<file path="config.mk">
export PLATFORM = asap7
export DESIGN_NAME = controle_entrada
export DESIGN_NICKNAME = d
export VERILOG_FILES = /design/src/rtl/controle_entrada.sv
export SDC_FILE = /design/constraint.sdc
export NUM_CORES = 1
export LEC_CHECK = 0
export ABC_CLOCK_PERIOD_IN_PS = 305
export BUFFER_PORTS_ARGS = -buffer_cell BUFx2_ASAP7_75t_R
export CORE_UTILIZATION = 53
export CORNER = BC
export DETAILED_ROUTE_END_ITERATION = 6
export PLACE_DENSITY = 0.72
export RECOVER_POWER = 50
export SLEW_MARGIN = 30
export SYNTH_ARGS = -nofsm -noshare
export SYNTH_HDL_FRONTEND = slang
export SYNTH_SLANG_ARGS = --single-unit
export TNS_END_PERCENT = 100
</file>
<file path="constraint.sdc">
# times in ps, capacitances in fF
create_clock -name Clock -period 305 [get_ports Clock]
set_input_delay 61 -clock Clock [delete_from_list [all_inputs] [get_ports Clock]]
set_output_delay 61 -clock Clock [all_outputs]
set_load 1 [all_outputs]
</file>
<file path="src/rtl/controle_entrada.sv">
// Inlet valve sequencer: debounces the tank level sensors and runs ESPERA/ENCHENDO/CHEIO/ERRO.
// Filter settles DEB_CYC edges after a stable raw change; state and outputs follow one edge later.
module controle_entrada #(
   parameter int DEB_CYC      = 4,
   parameter int FILL_TIMEOUT = 1000,
   parameter int MIN_OFF      = 16,
   parameter int CNT_W        = 16
) (
   input  logic       Clock,
   input  logic       Reset,
   input  logic       Sb,
   input  logic       Sm,
   input  logic       Sa,
   input  logic       Clear,
   output logic       Ve,
   output logic       Erro,
   output logic [1:0] Estado
);

   typedef enum logic [1:0] {
      ESPERA   = 2'b00,
      ENCHENDO = 2'b01,
      CHEIO    = 2'b10,
      ERRO     = 2'b11
   } state_t;

   localparam logic [CNT_W-1:0] ONE       = CNT_W'(1);
   localparam logic [CNT_W-1:0] DEB_LAST  = CNT_W'(DEB_CYC - 1);
   localparam logic [CNT_W-1:0] MIN_OFF_C = CNT_W'(MIN_OFF);
   localparam logic [CNT_W-1:0] FILL_LAST = CNT_W'(FILL_TIMEOUT - 1);

   state_t           state_q, state_d;
   logic [2:0]       filt_q, filt_d;   // {fSa, fSm, fSb}
   logic [CNT_W-1:0] deb_q [3];
   logic [CNT_W-1:0] deb_d [3];
   logic [CNT_W-1:0] off_q, off_d;
   logic [CNT_W-1:0] fill_q, fill_d;
   logic [2:0]       raw;
   logic             fsb, fsm, fsa;
   logic             incons;

   assign raw = {Sa, Sm, Sb};
   assign fsb = filt_q[0];
   assign fsm = filt_q[1];
   assign fsa = filt_q[2];

   // A higher mark reading wet while a lower one reads dry cannot happen physically.
   assign incons = (fsa & ~fsm) | (fsa & ~fsb) | (fsm & ~fsb);

   always_comb begin
      filt_d = filt_q;
      for (int i = 0; i < 3; i++) begin
         deb_d[i] = '0;
         if (raw[i] != filt_q[i]) begin
            if (deb_q[i] == DEB_LAST) begin
               filt_d[i] = raw[i];
            end else begin
               deb_d[i] = deb_q[i] + ONE;
            end
         end
      end
   end

   always_comb begin
      state_d = state_q;
      case (state_q)
         ESPERA: begin
            if (incons) begin
               state_d = ERRO;
            end else if (!fsb && (off_q == MIN_OFF_C)) begin
               state_d = ENCHENDO;
            end
         end
         ENCHENDO: begin
            if (incons) begin
               state_d = ERRO;
            end else if (fsa) begin
               state_d = CHEIO;
            end else if (fill_q == FILL_LAST) begin
               state_d = ERRO;
            end
         end
         CHEIO: begin
            if (incons) begin
               state_d = ERRO;
            end else if (!fsb) begin
               state_d = ESPERA;
            end
         end
         ERRO: begin
            if (Clear && !incons) begin
               state_d = ESPERA;
            end
         end
      endcase
   end

   // Valve-closed time accumulates only while idle or full; any fill or error restarts it.
   always_comb begin
      off_d = '0;
      if ((state_q == ESPERA) || (state_q == CHEIO)) begin
         off_d = (off_q == MIN_OFF_C) ? off_q : off_q + ONE;
      end
   end

   always_comb begin
      fill_d = fill_q;
      if ((state_q != ENCHENDO) && (state_d == ENCHENDO)) begin
         fill_d = '0;
      end else if (state_q == ENCHENDO) begin
         fill_d = fill_q + ONE;
      end
   end

   always_ff @(posedge Clock) begin
      if (Reset) begin
         state_q <= ESPERA;
         filt_q  <= '0;
         for (int i = 0; i < 3; i++) begin
            deb_q[i] <= '0;
         end
         off_q   <= '0;
         fill_q  <= '0;
         Ve      <= 1'b0;
         Erro    <= 1'b0;
         Estado  <= 2'b00;
      end else begin
         state_q <= state_d;
         filt_q  <= filt_d;
         for (int i = 0; i < 3; i++) begin
            deb_q[i] <= deb_d[i];
         end
         off_q   <= off_d;
         fill_q  <= fill_d;
         Ve      <= (state_d == ENCHENDO);
         Erro    <= (state_d == ERRO);
         Estado  <= state_d;
      end
   end

endmodule

</file>
==> results of run 1 <==
[kinds of logic after synthesis]
| family | after synthesis |
|---|---|
| flops | 87 |
| compound gates | 21 |
| simple gates | 248 |
| buf+inv | 18 |
| xor+xnor | 17 |
[cells in the final DEF (no fill, tap or decap)]
cell type  Yosys  final
OA31x2         1      1
OA21x2         1      1
OAI22x1        1      1
AND4x2         1      1
XNOR2x2        3      3
NOR2x1         6      6
AND2x4         1      1
BUFx12         0      4
AND4x1        12     12
OR5x2          2      2
XOR2x2        14     14
OR3x1         18     18
OAI21x1        8      8
AND2x2        18     18
OR2x2         20     20
OR3x4          3      3
OA33x2         1      1
OR4x1         14     14
OR2x4          3      3
AND5x1         8      8
BUFx2          8     19
AND3x1        69     69
AO21x1         4      4
DFFHQNx1      87     87
INVx1         10     10
OR4x2          2      2
NAND2x1       59     59
OA211x2        5      5
OR5x1         12     12
BUFx4f         0      2
[per-stage QoR]
step | area, sq um | instances
final | 58.8 | 482
after global routing | 58.8 | 482
after CTS | 58.8 | 482
after detailed placement | 56.9 | 466
after global placement | 56.9 | 466
after floorplan | 54.7 | 391
[flip-flops by register name (all words and copies together), names as in the netlist]
name	cells
deb_q	48
fill_q	16
Erro	1
Ve	1
filt_q	3
off_q	16
state_q	2
[final timing paths]
check	endpoint	slack, ps	cells after the start
max	deb_q[0][15]	64	5
min	state_q[1]	22	2
max reg2reg	deb_q[0][15]	64	5
min reg2reg	deb_q[0][14]	48	2
[area by class of cell]
class,instances,area (sq um),share of cell area
Multi-Input combinational cell,286,28.3,0.481
Sequential cell,87,25.4,0.431
Tap cell,74,2.16,0.0367
Inverter,10,0.437,0.00743
Clock buffer,16,1.90,0.0322
Timing Repair Buffer,9,0.656,0.0112
[worst register-to-register path: stages (launching register included)]
cell,delay (ps)
DFFHQNx1,57
OR5x2,49
OR5x2,49
OR5x1,39
XOR2x2,27
AND2x4,13
[metal layers]
metal | track usage | part of all wire | wire (microns) | vias to the layer above
M7 | 0 | 0 | 0 | -
M6 | 0 | 0 | 0 | 0
M5 | 0.0278 | 0.026 | 20 | 0
M4 | 0.0177 | 0.051 | 39 | 17
M3 | 0.123 | 0.48 | 368 | 91
M2 | 0.152 | 0.44 | 332 | 1826
M1 | - | - | - | 1427
[power groups by stage]
stage,clock [mW],sequential (mW),combinational [mW]
after floorplan,0,0.455,0.0237
after global placement,0,0.456,0.0263
after detailed placement,0,0.456,0.0265
after CTS,0.294,0.439,0.0266
after global routing,0.307,0.440,0.0275
final,0.289,0.439,0.0265
==> results.txt, run 1 <==
status = finished, final reports clean
Final Core Density = 0.583
Reg clk slew, reported paths = 30 ps
Die X = 12.2 microns
post-layout min period = 241 ps
switching power total = 161 uW
Fin Setup TNS = 0 ps
Final ANT Viol Nets = 0
Final Cycle Share = 0.791
cell count after synthesis = 391
DRT Pass-1 Iters = 4
hold_sp = Reset
Net Sw Frac = 0.213
Yosys top cell area share = 0.464
Flop pwr share = 0.582
HP Class = input port to flip-flop
Worst Path Max Fanout = 6
Fillers = 504
via/cell ratio = 6.97
diode count = 0
kind of critical path = flip-flop to flip-flop
clock group share of total power = 0.383
syn_area_per_cell = 0.140 sq um
top_reg_cell synth = DFFHQNx1
Cell Area, Synth = 54.7 sq um
gr ovfl total = 0
Fin. Hold Viols = 0
RSZ-0062 raised after global routing = no
Die ar. = 148 sq um
syn nets = 397
crit-path max cell delay = 57 ps
Final Power = 754 uW
combinational power share = 0.035
cts repair resizes = 0
Synth Warn # = 2
most common cell in the netlist = DFFHQNx1
Simple-Gate Fraction of Synth Area = 0.422
Syn-to-layout area delta = 7.54%
Crit path buffers/inverters = 0
Final Wtd Congestion = 0.521
hold_buf cts = 0
DR WL/cell = 1.58 microns
synthesized flop and latch total = 87
sequential-to-total area share from yosys stat = 0.464
vias in the first global route = 3,127
CORE AREA = 101 sq um
CTS Buf Count = 9
drt drc = 0
Rel. slew slack = 0.740
reg-to-reg startpoint = deb_q[0][0]
Sink Count = 87
PwrDens = 12,800 nW/um^2
Max Slew Vio Count = 0
Cell Chain, Critical Path = OR5x2 -> OR5x2 -> OR5x1 -> XOR2x2 -> AND2x4
CP Launch Type = flip-flop
initial drt markers = 114
cell taking the most area after synthesis = DFFHQNx1
GRT Overall Usage = 0.0651
H-tree levels = 3
Leak = 37.7 nW
drt total wl = 761 microns
Initial Util = 0.542
fmax = 4.14 GHz
Commonest cells post-synth = DFFHQNx1 (87), AND3x1 (69), NAND2x1 (59)
Synth cell types = 28
worst skew pair latency = 48 ps
synthesized-area fraction occupied by adder cells = 0
hold_ws = 22.4 ps
Max-Cap Viols = 0
Final setup viols = 0
row count = 37
detailed placement HPWL = 530 microns
most numerous cell on the critical path = OR5x2
compound-gate portion of the synthesized area = 0.0453
CP endpoint kind = flip-flop
Synth area leaders = DFFHQNx1 (46%), AND3x1 (11%), NAND2x1 (9.4%)
Worst Skew = 3.95 ps
worst-margin pin slew = 83.1 ps
Post-CTS Setup Inserts = 0
CTS tree = built
Crit path max-delay family = simple AND/OR/NAND/NOR gates
first-pass GRT wire length = 1.29 mm
DP Worst Slack = 64.6 ps
largest family of logic cells by synthesized area = simple AND/OR/NAND/NOR gates
internal power = 593 uW
final worst setup slack = 63.6 ps
Ports = 10
Via Count = 3,361
largest net degree at the start of global routing = 17
XOR/XNOR share of the synthesized area = 0.0498
Post-synth ARST share = 0
ratio of cells with drive above 1 in the final layout = 0.245
clock tree buffer depth = 2
Die Y = 12.2 microns
Clock Tree Root = BUFx2
Data required, critical path = 346 ps
WP data arrival = 282 ps
crit path max-delay cell type = DFFHQNx1
Port Buf Inserts = 9
CP Launch Point = deb_q[0][0]
fin nets = 409
maximum vdd drop = 4.78 mV
No activity file was read; power rests on OpenSTA's default activity.
==> inputs of run 2 (changes only) <==
- ABC_AREA: default -> 1
- ABC_CLOCK_PERIOD_IN_PS: 305 -> 240
- PLACE_DENSITY: 0.72 -> 0.71
- clock period: 305 -> 240 ps (I/O delays scaled with it)
==> results.txt, run 2 <==
status = finished, final reports clean
M4 Use GR = 0.0194 (+0.00169)
Cell Area, Synth = 62.2 sq um (+14%)
Cell Chain, Critical Path = NOR2x2 -> AND3x4 -> NAND2x2 -> NOR2x2 -> NAND2x1 -> NOR2x2 -> NAND2x2 -> NOR2x2 -> XOR2x2 -> NOR2x2
M2 usage = 0.152 (about the same)
Die ar. = 165 sq um (+11%)
Final Core Density = 0.587 (+0.00362)
most common cell in the netlist = DFFHQNx1
CP Launch Point = deb_q[0][16]
Synth cell types = 30 (+7.1%)
clock tree buffer depth = 2 (unchanged)
clock group share of total power = 0.354 (-0.029)
cts repair resizes = 0 (unchanged)
CORE AREA = 114 sq um (+13%)
fmax = 4.49 GHz (+8.3%)
DP Worst Slack = 22.8 ps (-41.8 ps)
cell taking the most area after synthesis = DFFHQNx1
Worst Skew = 3.18 ps (-0.778 ps)
Worst R2R Path Depth = 10 (+5)
Regs by FF count = deb_q (48), fill_q (16), off_q (16)
ratio of cells with drive above 1 in the final layout = 0.209 (-0.0359)
Hold Path Sink = Erro
Rel. slew slack = 0.846 (+0.106)
drt total wl = 847 microns (+11%)
Final ANT Viol Nets = 0 (unchanged)
kind of critical path = flip-flop to flip-flop
hold_sp = Reset
Fin. Hold Viols = 0 (unchanged)
Synth area leaders = DFFHQNx1 (41%), NAND2x1 (7.0%), NOR2x1 (6.7%)
CP endpoint kind = flip-flop
worst-margin pin slew = 49.3 ps (-33.9 ps)
Via Count = 3,738 (+11%)
FF-to-FF End = deb_q[0][28]
HP Class = input port to flip-flop
combinational power share = 0.060 (+0.025)
Initial Util = 0.547 (+0.00503)
Data required, critical path = 280 ps (-66 ps)
fin nets = 523 (+28%)
Routed M2 length = 366 microns (+10%)
Port Buf Inserts = 9 (unchanged)
RSZ-0062 raised after global routing = no
CTS Buf Count = 9 (unchanged)
worst skew pair latency = 48 ps (about the same)
CTS tree = built
Crit path buffers/inverters = 0 (unchanged)
Net Sw Frac = 0.237 (+0.0238)
DRT Pass-1 Iters = 2 (-2)
DR WL/cell = 1.41 microns (-10%)
Max-Cap Viols = 0 (unchanged)
Crit path max-delay family = simple AND/OR/NAND/NOR gates
gr ovfl total = 0 (unchanged)
switching power total = 226 uW (+40%)
crit path max-delay cell type = DFFHQNx1
reg-to-reg startpoint = deb_q[0][16]
Die X = 12.8 microns (+5.6%)
Die Y = 12.8 microns (+5.6%)
Leak = 40.4 nW (+7.3%)
Fin Setup TNS = 0 ps (unchanged)
Final Wtd Congestion = 0.495 (-5.1%)
Ports = 10 (unchanged)
cell count after synthesis = 496 (+27%)
internal power = 727 uW (+23%)
largest net degree at the start of global routing = 14 (-3)
vias in the first global route = 3,599 (+15%)
Post-CTS Setup Inserts = 0 (unchanged)
M4 WL = 48 microns (+23%)
via/cell ratio = 6.24 (-11%)
most numerous cell on the critical path = NOR2x2
max reg flops = 48 (unchanged)
most frequent cells in the layout = DFFHQNx1 (87), INVx1 (86), NAND2x1 (52)
drt drc = 0 (unchanged)
crit-path max cell delay = 50 ps (-7 ps)
reg2reg setup slack = 17 ps (-46 ps)
post-layout min period = 223 ps (-18.6 ps)
Flop pwr share = 0.586 (+0.004)
top_reg_cell synth = DFFHQNx1
Final setup viols = 0 (unchanged)
Most flops, register = deb_q
Hold Crit Depth = 2 (unchanged)
Sink Count = 87 (unchanged)
synthesized flop and latch total = 87 (unchanged)
GRT Overall Usage = 0.0674 (+0.00230)
WP data arrival = 262 ps (-20 ps)
gr busiest metal = M2
first-pass GRT wire length = 1.48 mm (+14%)
PwrDens = 14,300 nW/um^2 (+11%)
Yosys top cell area share = 0.408 (-0.0562)
Syn-to-layout area delta = 7.21%
syn_area_per_cell = 0.125 sq um (-10%)
Commonest cells post-synth = DFFHQNx1 (87), INVx1 (86), NAND2x1 (50)
Synth Warn # = 2 (unchanged)
initial drt markers = 48 (-58%)
Clock Tree Root = BUFx4
commonest non-fill, non-tap cell in the layout = DFFHQNx1
detailed placement HPWL = 650 microns (+23%)
Final Cycle Share = 0.928 (+0.137)
CP Launch Type = flip-flop
Post-synth ARST share = 0 (unchanged)
DR WL M3 = 412 microns (+12%)
H-tree levels = 3 (unchanged)
Worst Path Max Fanout = 6 (unchanged)
sequential-to-total area share from yosys stat = 0.408 (-0.0562)
maximum vdd drop = 4.96 mV (+3.8%)
Max Slew Vio Count = 0 (unchanged)
syn nets = 502 (+26%)
M3 Usage GRT = 0.132 (+0.00899)
final worst setup slack = 17.2 ps (-46.4 ps)
Reg clk slew, reported paths = 19 ps (-11 ps)
diode count = 0 (unchanged)
row count = 39 (+5.4%)
hold_buf cts = 0 (unchanged)
run 2: routing by layer:
metal / share of wire / up-vias
M7: 0 / -
M6: 0 / 0
M5: 0.022 / 0
M4: 0.057 / 17
M3: 0.49 / 100
M2: 0.43 / 1991
M1: - / 1630
run 2: worst register-to-register path: stages (launching register included):
cell,delay [ps]
DFFHQNx1,50
NOR2x2,18
AND3x4,22
NAND2x2,12
NOR2x2,10
NAND2x1,22
NOR2x2,15
NAND2x2,16
NOR2x2,17
XOR2x2,26
NOR2x2,7
run 2: cells by family (layout without fill, tap and decap cells):
kind of cell,Yosys count,after routing,synth area share
AOI/OAI and AO/OA,71,71,0.118
xor gates and xnor gates,13,13,0.0335
buffers and inverters,92,117,0.0679
DFF,87,87,0.408
and+or+nand+nor,233,233,0.373
run 2: worst max path at each step:
stage	end	slack (ps)	depth (start not counted)
final	deb_q[0][28]	17	10
after global routing	deb_q[0][28]	9	10
after detailed placement	deb_q[0][28]	23	10
after floorplan	deb_q[0][28]	32	10
after global placement	deb_q[0][28]	26	10
after CTS	deb_q[0][28]	24	10
run 2: power by group through the flow:
stage / clock network (mW) / logic, mW / registers (mW)
2_1_floorplan: 0 / 0.0490 / 0.580
3_3_place_gp: 0 / 0.0582 / 0.580
3_5_place_dp: 0 / 0.0586 / 0.580
4_1_cts: 0.341 / 0.0588 / 0.559
5_1_grt: 0.358 / 0.0608 / 0.558
6_report: 0.337 / 0.0574 / 0.559
run 2: metrics by stage:
| stage | instance area [sq um] | power (mW) | hold slack, ps | cells |
|---|---|---|---|---|
| 2_1_floorplan | 62.2 | 0.629 | 37.3 | 496 |
| 3_3_place_gp | 65.3 | 0.638 | 38.7 | 584 |
| 3_5_place_dp | 65.3 | 0.639 | 38.8 | 584 |
| 4_1_cts | 67.0 | 0.959 | 14.2 | 599 |
| 5_1_grt | 66.7 | 0.977 | 13.3 | 599 |
| 6_report | 66.7 | 0.953 | 16.2 | 599 |
run 2: final cells by class:
class,instances,area [sq um]
clock inverters,2,0.146
clock buffers,13,1.50
inverters,87,3.85
flip-flops and latches,87,25.4
fillers,584,47.0
well taps,78,2.27
multi-input cells,317,32.5
repair buffers,15,1.12
==> inputs of run 3 (changes only) <==
- CORE_ASPECT_RATIO: default -> 1.1
- CORE_UTILIZATION: 53 -> 38
- PLACE_DENSITY: 0.71 -> default
==> results.txt, run 3 (synthesis results as in run 2) <==
Data required, critical path = 280 ps (about the same)
Post-CTS Setup Inserts = 0 (unchanged)
crit path max-delay cell type = DFFHQNx1
Routed M2 length = 389 microns (+6.3%)
via/cell ratio = 6.05 (-3.0%)
drt drc = 0 (unchanged)
Leak = 40.7 nW (+0.63%)
crit-path max cell delay = 50 ps (about the same)
worst-margin pin slew = 54.8 ps (+5.53 ps)
Inst Count DP = 604 (+3.4%)
Final Wtd Congestion = 0.525 (+6.2%)
fin nets = 523 (unchanged)
fin cells = 619 (+3.3%)
Die X = 14.2 microns (+11%)
diode count = 0 (unchanged)
WP data arrival = 263 ps (about the same)
Cell Chain, Critical Path = NOR2x2 -> AND3x1 -> NAND2x2 -> NOR2x2 -> NAND2x1 -> NOR2x2 -> NAND2x2 -> NOR2x2 -> XOR2x2 -> NOR2x2
CTS Buf Count = 9 (unchanged)
post-layout min period = 223 ps (+0.302 ps)
Crit path buffers/inverters = 0 (unchanged)
max layer used = M5
Worst Path Max Fanout = 6 (unchanged)
status = finished, final reports clean
cts repair resizes = 0 (unchanged)
Regs by FF count = deb_q (48), fill_q (16), off_q (16)
Max Slew Vio Count = 0 (unchanged)
M4 WL = 44 microns (-8.3%)
DR WL M3 = 404 microns (-1.9%)
CP Launch Point = deb_q[0][16]
Ports = 10 (unchanged)
maximum vdd drop = 3.47 mV (-30%)
Fin. Hold Viols = 0 (unchanged)
hold_buf cts = 0 (unchanged)
DP Area = 66.0 sq um (+0.98%)
most frequent cells in the layout = DFFHQNx1 (87), INVx1 (86), NAND2x1 (52)
Via Count = 3,746 (+0.21%)
Clock Tree Root = BUFx4
Syn-to-layout area delta = 8.41%
vias in the first global route = 3,685 (+2.4%)
clock tree buffer depth = 2 (unchanged)
CTS tree = built
Sink Count = 87 (unchanged)
reg-to-reg startpoint = deb_q[0][16]
commonest non-fill, non-tap cell in the layout = DFFHQNx1
Most flops, register = deb_q
Worst R2R Path Depth = 10 (unchanged)
Crit path max-delay family = simple AND/OR/NAND/NOR gates
Fin Setup TNS = 0 ps (unchanged)
HP Class = input port to flip-flop
CORE AREA = 161 sq um (+41%)
DRT Pass-1 Iters = 2 (unchanged)
CP Launch Type = flip-flop
hold_ws = 17.3 ps (+1.14 ps)
Final setup viols = 0 (unchanged)
largest net degree at the start of global routing = 14 (unchanged)
Die ar. = 219 sq um (+33%)
DR WL/cell = 1.39 microns (-1.9%)
PwrDens = 14,700 nW/um^2 (+3.2%)
fmax = 4.48 GHz (-0.14%)
Initial Util = 0.387 (-0.160)
worst skew pair latency = 48 ps (about the same)
Worst Skew = 3.29 ps (+0.112 ps)
Reg clk slew, reported paths = 19 ps (about the same)
Final ANT Viol Nets = 0 (unchanged)
detailed placement HPWL = 651 microns (+0.14%)
Max-Cap Viols = 0 (unchanged)
Final Cycle Share = 0.930 (+0.00126)
max reg flops = 48 (unchanged)
Hold Crit Depth = 2 (unchanged)
drt total wl = 859 microns (+1.4%)
CP endpoint kind = flip-flop
reg2reg setup slack = 17 ps (about the same)
initial drt markers = 46 (-4.2%)
Port Buf Inserts = 9 (unchanged)
ratio of cells with drive above 1 in the final layout = 0.205 (-0.00384)
Critical Path End = deb_q[0][28]
H-tree levels = 3 (unchanged)
FF-to-FF End = deb_q[0][28]
Rel. slew slack = 0.829 (-0.0173)
most numerous cell on the critical path = NOR2x2
GRT Overall Usage = 0.0514 (-0.0160)
first-pass GRT wire length = 1.50 mm (+1.4%)
Die Y = 15.4 microns (+20%)
kind of critical path = flip-flop to flip-flop
RSZ-0062 raised after global routing = no
Worst path depth = 10 (unchanged)
gr ovfl total = 0 (unchanged)
row count = 49 (+26%)
design area = 67.5 sq um (+1.1%)
run 3: cell count changes in the layout (fill, tap and decap cells not counted):
cell / delta
AND3x4: -1
BUFx3: -1
INVx3: -1
NOR2x2: -1
BUFx12: +2
BUFx4f: -1
BUFx6f: +1
AND3x1: +1
NOR2x1: +1
run 3: metal layers:
metal | track usage | up-vias
M7 | 0 | -
M4 | 0.0151 | 15
M1 | - | 1628
M5 | 0.0209 | 0
M6 | 0 | 0
M3 | 0.0947 | 90
M2 | 0.122 | 2013
run 3: area by class of cell:
type	count	area [sq um]
Sequential cell	87	25.4
Tap cell	98	2.86
Clock buffer	14	1.85
Timing Repair Buffer	15	1.18
Inverter	87	3.85
Fill cell	795	93.3
Clock inverter	1	0.0729
Multi-Input combinational cell	317	32.3
run 3: how the worst min path moves through the flow:
stage,slack [ps],start,to
CTS,15,Reset,Erro
global route,15,Reset,Erro
global placement,39,deb_q[0][44],deb_q[0][44]
detailed placement,39,deb_q[0][44],deb_q[0][44]
finish,17,Reset,state_q[1]
floorplan,37,deb_q[0][27],deb_q[0][27]
run 3: through the flow:
stage | power (mW) | setup WS (ps) | util
global route | 1.02 | 8.76 | 0.420
floorplan | 0.629 | 31.9 | -
global placement | 0.639 | 26.3 | 0.410
finish | 0.995 | 16.9 | 0.420
detailed placement | 0.640 | 22.6 | 0.410
CTS | 1.01 | 24.7 | 0.422
run 3: power breakdown:
part | switching [mW] | leakage (nW) | internal [mW]
combinational | 0.0338 | 24.8 | 0.0242
sequential | 0.00696 | 14.3 | 0.551
clock | 0.182 | 1.59 | 0.196
run 3: worst reg2reg max path, stage by stage, from the launching register on:
cell,delay (ps)
DFFHQNx1,50
NOR2x2,17
AND3x1,20
NAND2x2,14
NOR2x2,10
NAND2x1,23
NOR2x2,15
NAND2x2,16
NOR2x2,17
XOR2x2,26
NOR2x2,7
